==> src/rtl/neuron_mac.sv <==
// Neuron multiply-accumulate: bias + sum(x*w) in Q6.9, handed to the sigmoid stage.
// Define NEURON_MAC_SAT_EN to clamp the result instead of wrapping it.
module neuron_mac #(
  parameter int N_INPUTS = 16,
  parameter int ACC_W    = 40
) (
  input  logic        clk,
  input  logic        rst_n,
  input  logic        in_clear,
  input  logic        in_valid,
  output logic        in_ready,
  input  logic [15:0] in_x,
  input  logic [15:0] in_w,
  input  logic [15:0] in_bias,
  output logic        out_valid,
  input  logic        out_ready,
  output logic [15:0] out_z,
  output logic        out_sat
);

  localparam int CW = $clog2(N_INPUTS + 1);

  typedef enum logic [1:0] {
    IDLE,
    ACC,
    OUT
  } state_t;

  state_t r_state, w_state_nxt;

  logic signed [ACC_W-1:0] r_acc, w_acc_nxt;
  logic [CW-1:0]           r_cnt, w_cnt_nxt;
  logic [15:0]             r_z, w_z_nxt;
  logic                    r_sat, w_sat_nxt;

  logic signed [31:0]      w_xs, w_ws, w_prod;
  logic signed [ACC_W-1:0] w_prod_x, w_bias_x;
  logic signed [ACC_W-1:0] w_base, w_sum, w_shift;
  logic [15:0]             w_zc;
  logic                    w_satc;
  logic                    w_beat, w_last;

  assign w_xs     = {{16{in_x[15]}}, in_x};
  assign w_ws     = {{16{in_w[15]}}, in_w};
  assign w_prod   = w_xs * w_ws;
  assign w_prod_x = ACC_W'(w_prod);
  assign w_bias_x = ACC_W'($signed(in_bias)) <<< 9;

  // The first beat seeds the sum with the bias instead of the stale acc.
  assign w_base  = (r_state == IDLE) ? w_bias_x : r_acc;
  assign w_sum   = w_base + w_prod_x;
  assign w_shift = w_sum >>> 9;

  assign in_ready  = (r_state != OUT);
  assign out_valid = (r_state == OUT);
  assign out_z     = r_z;
  assign out_sat   = r_sat;

  assign w_beat = in_valid && in_ready;
  assign w_last = (r_state == IDLE) ? (N_INPUTS == 1)
                                    : (r_cnt == CW'(N_INPUTS - 1));

`ifdef NEURON_MAC_SAT_EN
  logic w_ovf;
  assign w_ovf  = !((&w_shift[ACC_W-1:15]) || !(|w_shift[ACC_W-1:15]));
  assign w_zc   = w_ovf ? (w_shift[ACC_W-1] ? 16'h8000 : 16'h7FFF)
                        : w_shift[15:0];
  assign w_satc = w_ovf;
`else
  logic w_unused;
  assign w_unused = ^w_shift[ACC_W-1:16];
  assign w_zc     = w_shift[15:0];
  assign w_satc   = 1'b0;
`endif

  always_comb begin
    w_state_nxt = r_state;
    w_acc_nxt   = r_acc;
    w_cnt_nxt   = r_cnt;
    w_z_nxt     = r_z;
    w_sat_nxt   = r_sat;
    if (in_clear) begin
      w_state_nxt = IDLE;
      w_acc_nxt   = '0;
      w_cnt_nxt   = '0;
    end else begin
      unique case (r_state)
        IDLE, ACC: begin
          if (w_beat) begin
            if (w_last) begin
              w_state_nxt = OUT;
              w_z_nxt     = w_zc;
              w_sat_nxt   = w_satc;
              w_acc_nxt   = '0;
              w_cnt_nxt   = '0;
            end else begin
              w_state_nxt = ACC;
              w_acc_nxt   = w_sum;
              w_cnt_nxt   = r_cnt + 1'b1;
            end
          end
        end
        OUT: begin
          if (out_ready) w_state_nxt = IDLE;
        end
        default: w_state_nxt = IDLE;
      endcase
    end
  end

  always_ff @(posedge clk or negedge rst_n) begin
    if (!rst_n) begin
      r_state <= IDLE;
      r_acc   <= '0;
      r_cnt   <= '0;
      r_z     <= '0;
      r_sat   <= 1'b0;
    end else begin
      r_state <= w_state_nxt;
      r_acc   <= w_acc_nxt;
      r_cnt   <= w_cnt_nxt;
      r_z     <= w_z_nxt;
      r_sat   <= w_sat_nxt;
    end
  end

endmodule
==> config.mk <==
export PLATFORM = ihp-sg13g2
export DESIGN_NAME = neuron_mac
export DESIGN_NICKNAME = d
export VERILOG_FILES = /design/src/rtl/neuron_mac.sv
export SDC_FILE = /design/constraint.sdc
export NUM_CORES = 1
export LEC_CHECK = 0
export BUFFER_PORTS_ARGS = -buffer_cell sg13g2_buf_1
export CAP_MARGIN = 0
export CORE_ASPECT_RATIO = 1.4
export CORE_UTILIZATION = 46
export CTS_CLUSTER_SIZE = 7
export DETAILED_ROUTE_END_ITERATION = 10
export PLACE_DENSITY = 0.72
export SYNTH_ARGS = -nofsm -noshare
export SYNTH_HDL_FRONTEND = slang
export SYNTH_SLANG_ARGS = --single-unit
==> constraint.sdc <==
create_clock -name clk -period 4.1 [get_ports clk]
set_input_delay 0.82 -clock clk [delete_from_list [all_inputs] [get_ports clk]]
set_output_delay 0.82 -clock clk [all_outputs]
set_load 0.1 [all_outputs]
==> flow_metrics.env, run 1 <==
export IMPL_required_ns=4.15
export IMPL_coreArea_mm2=0.0522
export IMPL_final_common_cell="buf_1"
export IMPL_max_freq_ghz=0.221
export IMPL_grt_start_max_net_pins=9
export IMPL_diodes=0
export IMPL_ant_nets=0
export IMPL_cp_slowest_stage_delay_ns=0.21
export IMPL_synth_seq_area_share_pct=9.62
export IMPL_path_delay_family="compound AO/OA/AOI/OAI gates"
export IMPL_status="finished, violations left"
export IMPL_wl_metal4_um=7560
export IMPL_placed_cells=2836
export IMPL_vias=16900
export IMPL_cts_root_buf="buf_8"
export IMPL_synth_ff_type="dfrbpq_1"
export IMPL_place_gp_congestion=0.480
export IMPL_drt_total_wl_um=61200
export IMPL_cts_htree_levels=3
export IMPL_area_delta_synth_final_pct=23.7
export IMPL_io_buffers=70
export IMPL_period_minus_slack_ns=4.53
export IMPL_grt_pass1_vias=15000
export IMPL_vdd_ir_drop_max_mv=31.4
export IMPL_drv_cap=0
export IMPL_grt_pass1_wl_um=95900
export IMPL_fin_cells=2920
export IMPL_crit_fanout=4
export IMPL_fp_row_count=71
export IMPL_wl_metal3_um=18600
export IMPL_dieArea_mm2=0.0707
export IMPL_fin_setup_tns_ns=-2.57
export IMPL_ios=72
export IMPL_grtUsageTotal_pct=11.1
export IMPL_setup_slack_ns=-0.426
export IMPL_synthesis_area_mm2=0.0245
export IMPL_holdCritPathClass="reg2reg"
export IMPL_cts_sink_count=48
export IMPL_clkLatencyLatePin_ns=0.17
export IMPL_drive_gt1_share_pct=7.60
export IMPL_fp_dieW_um=230
export IMPL_tightestPinTransition_ns=0.429
export IMPL_hold_buffers=0
export IMPL_clock_path_buffers=2
export IMPL_p_per_area_mw_per_mm2=339
export IMPL_final_hold_viol_count=0
export IMPL_final_cell_mix="buf_1, xnor2_1, nand2_1"
export IMPL_drt_iter0_markers=1392
export IMPL_drt_first_pass_iters=5
export IMPL_drv_fanout=0
export IMPL_taps=0
export IMPL_hpwl_um=51800
export IMPL_critPathBufInv=7
export IMPL_final_max_slew_viol_count=0
export IMPL_synth_cell_type_count=39
export IMPL_syn_inst=2166
export IMPL_worst_path_max_delay_cell="xor2_1"
export IMPL_crit_top_cell="o21ai_1"
export IMPL_end_kind="register"
export IMPL_clk_pin_slew_ns=0.03
export IMPL_arrival_ns=4.57
export IMPL_rsz0062_at_grt="yes"
export IMPL_fin_area_mm2=0.0303
export IMPL_syn_avg_cell_area_um2=11.3
export IMPL_wirelength_metal2_um=34900
export IMPL_synth_fp_nets=2219
export IMPL_wl_per_cell_um=21.0
export IMPL_period_share_pct=110
export IMPL_failed_checks="negative setup slack"
export IMPL_cts_buffers=9
export IMPL_ys_ff_latch=48
export IMPL_via_per_inst=5.79
export IMPL_antenna_found_initial=0
export IMPL_slew_limit_headroom_pct=82.9
export IMPL_start_util_pct=46.9
export IMPL_dpl_cell_area_mm2=0.0288
export IMPL_worstSetupPathType="in2reg"
export IMPL_skew_ns=0.00503
export IMPL_setup_viol=9
export IMPL_cts_tree="built"
export IMPL_die_h_um=308
export IMPL_grt_ovfl_total=0
export IMPL_drc=0
export IMPL_power_leakage_nw=1530
export IMPL_yosysWarnings=1
export IMPL_startpoint_type="primary input"
export IMPL_finalNetCount=2975
path summary, 6_finish.rpt:
| kind | from | end | slack, ns | cells past startpoint |
|---|---|---|---|---|
| setup / recovery | in_x[3] | r_acc[24] | -0.43 | 32 |
| hold / removal | r_acc[8] | r_acc[8] | 0.28 | 2 |
| setup reg to reg | r_state[0] | r_acc[24] | -0.07 | 28 |
| hold reg to reg | r_acc[8] | r_acc[8] | 0.28 | 2 |
| max in group asynchronous | rst_n | r_acc[22] | 2.35 | 4 |
| min in group asynchronous | rst_n | r_acc[12] | 0.94 | 1 |
cell families after synthesis:
group,count (synthesis),synth area share [%]
AO/OA/AOI/OAI,463,18.7
XOR/XNOR,488,29.0
buffers and inverters,227,10.3
flip-flops,48,9.62
multiplexers,26,1.93
other,1,0.0297
AND/OR/NAND/NOR,913,30.4
routing by layer:
layer / GRT usage [%] / vias to the layer above / part of all wire (%)
Metal5: 0 / - / 0.082
Metal4: 1.64 / 12 / 12
Metal3: 12.1 / 931 / 30
Metal2: 33.1 / 7359 / 57
Metal1: - / 8591 / -
power breakdown:
part / total, W / switching, W / internal, W
combinational: 0.00913 / 0.00490 / 0.00423
sequential: 0.000827 / 0.0000346 / 0.000793
clock: 0.000283 / 0.000121 / 0.000162
total: 0.0102 / 0.00505 / 0.00519
flip-flops by register name, indices dropped and copies added (netlist names):
name	flops
r_acc	25
out_z	16
r_state	2
r_cnt	5
worst register-to-register path: cells and delay by family (launching register included):
family	cells	stage delay, ns
XOR/XNOR	8	1.06
AND/OR/NAND/NOR	5	0.61
multiplexers	1	0.26
flip-flops	1	0.29
buffers and inverters	4	0.61
AO/OA/AOI/OAI	10	1.22
Yosys cell counts (all sizes together) (10+ instances only):
master,instances,area (µm²)
nand3,35,318
mux2,26,472
a21oi,128,1180
nand4,22,240
dfrbpq,48,2350
nor2b,27,245
nor2,180,1310
and2,75,682
xor2,120,1740
a221oi,20,290
nand2b,51,463
a21o,47,599
and3,10,127
a22oi,40,434
o21ai,228,2070
buf,170,2210
nand2,395,2890
nor3,26,250
xnor2,368,5340
inv,56,305
or2,68,619
what timing repair did:
action	in CTS	in global routing
pin swaps	101	56
resized for setup	102	25
endpoints found under the setup margin	11	20
setup buffers	62	26
gates cloned	0	0
layout make-up:
class / count / area, µm²
clock buffers: 9 / 212
fillers: 3049 / 21900
inverters: 56 / 307
multi-input cells: 1890 / 19800
flip-flops and latches: 48 / 2350
tie cells: 1 / 7.26
repair buffers: 916 / 7620
through the flow:
stage	util (%)	hold WS [ns]	worst slack (ns)	total power (W)
2_1_floorplan	-	0.262	-0.170	0.00654
3_3_place_gp	55.3	0.273	-0.432	0.00888
3_5_place_dp	55.3	0.275	-0.592	0.00916
4_1_cts	57.6	0.283	-0.234	0.0100
5_1_grt	58.0	0.296	-0.741	0.0112
6_report	58.0	0.282	-0.426	0.0102
Note: power is estimated with default switching activity, not from simulation.
==> run 2: changes to the inputs <==
--- a/config.mk
+++ b/config.mk
@@ -8,10 +8,10 @@
 export BUFFER_PORTS_ARGS = -buffer_cell sg13g2_buf_1
 export CAP_MARGIN = 0
 export CORE_ASPECT_RATIO = 1.4
-export CORE_UTILIZATION = 46
+export CORE_UTILIZATION = 28
 export CTS_CLUSTER_SIZE = 7
 export DETAILED_ROUTE_END_ITERATION = 10
-export PLACE_DENSITY = 0.72
+export PLACE_DENSITY = 0.49
 export SYNTH_ARGS = -nofsm -noshare
 export SYNTH_HDL_FRONTEND = slang
 export SYNTH_SLANG_ARGS = --single-unit
==> constraint.sdc (replaced) <==
create_clock -name clk -period 4.24 [get_ports clk]
set_input_delay 0.848 -clock clk [delete_from_list [all_inputs] [get_ports clk]]
set_output_delay 0.848 -clock clk [all_outputs]
set_load 0.1 [all_outputs]
==> flow_metrics.env, run 2 (synthesis gave the netlist of run 1 again) <==
export IMPL_status="finished, violations left"
export IMPL_failed_checks="negative setup slack"
export IMPL_p_int_w=0.00533
export IMPL_period_minus_slack_ns=4.49
export IMPL_drt_first_pass_iters=5
export IMPL_clk_pin_slew_ns=0.02
export IMPL_use_metal4_pct=0.446
export IMPL_rsz0062_at_grt="yes"
export IMPL_drive_gt1_share_pct=8.02
export IMPL_placed_cells=2816
export IMPL_crit_top_cell="o21ai_1"
export IMPL_clockPowerShare_pct=4.3
export IMPL_crit_fanout=5
export IMPL_cts_tree="built"
export IMPL_regMostFlops="r_acc"
export IMPL_busiest_layer="Metal2"
export IMPL_swShare_pct=48.7
export IMPL_tightestPinTransition_ns=0.472
export IMPL_vdd_ir_drop_max_mv=21.5
export IMPL_p_switching_w=0.00506
export IMPL_drt_iter0_markers=980
export IMPL_grt_pass1_wl_um=98700
export IMPL_cts_htree_levels=3
export IMPL_p_seq_share_pct=7.8
export IMPL_metal3_usage_pct=8.89
export IMPL_fp_dieW_um=285
export IMPL_fillers=5990
export IMPL_place_ws_ns=-0.565
export IMPL_period_share_pct=106
export IMPL_end_kind="register"
export IMPL_place_gp_congestion=0.474
export IMPL_holdCritPathClass="reg2reg"
export IMPL_cts_root_buf="buf_16"
export IMPL_max_freq_ghz=0.223
export IMPL_worstSetupPathType="in2reg"
export IMPL_hpwl_um=55300
export IMPL_setup_slack_ns=-0.248
export IMPL_drt_total_wl_um=63800
export IMPL_cts_buffers=9
export IMPL_ant_nets=0
export IMPL_die_h_um=385
export IMPL_drv_fanout=0
export IMPL_p_per_area_mw_per_mm2=340
export IMPL_via_per_inst=5.49
export IMPL_final_max_slew_viol_count=0
export IMPL_pwr_share_comb_pct=88.0
export IMPL_largest_register_ffs=25
export IMPL_io_buffers=70
export IMPL_wl_per_cell_um=22.0
export IMPL_clkLatencyLatePin_ns=0.16
export IMPL_cp_slowest_stage_delay_ns=0.19
export IMPL_grtUsageTotal_pct=7.49
export IMPL_slew_limit_headroom_pct=81.2
export IMPL_drv_cap=0
export IMPL_vias=15900
export IMPL_diodes=0
export IMPL_hold_buffers=0
export IMPL_required_ns=4.27
export IMPL_grt_start_max_net_pins=9
export IMPL_final_common_cell="buf_1"
export IMPL_path_delay_family="compound AO/OA/AOI/OAI gates"
export IMPL_arrival_ns=4.52
export IMPL_taps=0
export IMPL_clock_path_buffers=2
export IMPL_setup_viol=6
export IMPL_fin_cells=2906
export IMPL_grtUsagemetal2_pct=22.0
export IMPL_grt_ovfl_total=0
export IMPL_post_route_util_pct=35.3
export IMPL_fp_row_count=92
export IMPL_coreArea_mm2=0.0866
export IMPL_power_leakage_nw=3620
export IMPL_antenna_found_initial=0
export IMPL_ios=72
export IMPL_skew_ns=0.00331
export IMPL_drc=0
export IMPL_grt_pass1_vias=14800
export IMPL_critPathBufInv=9
export IMPL_dieArea_mm2=0.110
export IMPL_final_cell_mix="buf_1, nand2_1, xnor2_1"
export IMPL_finalNetCount=2961
export IMPL_worst_path_max_delay_cell="o21ai_1"
export IMPL_final_hold_viol_count=0
export IMPL_startpoint_type="primary input"
export IMPL_cts_sink_count=48
export IMPL_area_delta_synth_final_pct=25.0
export IMPL_start_util_pct=28.2
-- run 2: cell types whose count changed in the layout (fill, tap and decap cells not counted), moves of 2 or more --
| cell | change |
|---|---|
| nor2b_1 | -3 |
| buf_1 | -28 |
| buf_4 | +3 |
| nand2_1 | +6 |
| nor2_1 | +2 |
| buf_16 | +11 |
| nor2b_2 | +3 |
| nand2_2 | -6 |
| nor2_2 | -2 |
-- run 2: per-layer routing --
layer   wire length, µm  vias up  share of wire [%]
Metal2            39700     6966                 62
Metal4             3030        0                4.7
Metal3            21100      408                 33
Metal5                0        -                  0
Metal1                -     8572                  -
-- run 2: power groups by stage --
stage	sequential, W	clock, W	combinational (W)
global route	0.000813	0.000461	0.0102
CTS	0.000808	0.000446	0.00904
floorplan	0.000785	0	0.00554
global placement	0.000811	0	0.00824
finish	0.000806	0.000444	0.00914
detailed placement	0.000812	0	0.00837
-- run 2: cell type report --
cell class                 instances  area (µm²)  share of cell area, %
timing repair buffer             902        7760                   25.4
tie                                1        7.26                 0.0237
inverter                          56         307                   1.00
clock buffer                       9         408                   1.34
multi-input combinational       1890       19700                   64.6
sequential                        48        2350                   7.69
-- run 2: worst paths after layout --
kind | start | end | cells past startpoint | slack, ns
setup / recovery | in_w[5] | r_acc[24] | 32 | -0.25
hold / removal | out_z[3] | out_z[3] | 2 | 0.28
setup reg to reg | r_state[1] | r_acc[24] | 29 | 0.25
hold reg to reg | out_z[3] | out_z[3] | 2 | 0.28
max in group asynchronous | rst_n | r_acc[20] | 4 | 2.55
min in group asynchronous | rst_n | out_z[0] | 1 | 0.94
-- run 2: stage by stage --
| step | total power [W] | cell area (µm²) | setup TNS [ns] | hold WS (ns) |
|---|---|---|---|---|
| after floorplan | 0.00633 | 24500 | -0.112 | 0.262 |
| after global placement | 0.00906 | 28800 | -3.14 | 0.274 |
| after detailed placement | 0.00918 | 28800 | -4.53 | 0.275 |
| after CTS | 0.0103 | 29900 | -2.16 | 0.281 |
| after global routing | 0.0114 | 30600 | -3.38 | 0.298 |
| final | 0.0104 | 30600 | -1.02 | 0.277 |
-- run 2: worst min-delay path, stage by stage (launching register included) --
cell and delay (ns):
dfrbpq_1 0.17, nand2_1 0.03, o21ai_1 0.04
-- run 2: what timing repair did --
item                       in CTS  in global routing
setup buffers                  68                 43
gates resized for setup        38                113
setup endpoints to repair       9                 20
pin swaps                      41                111
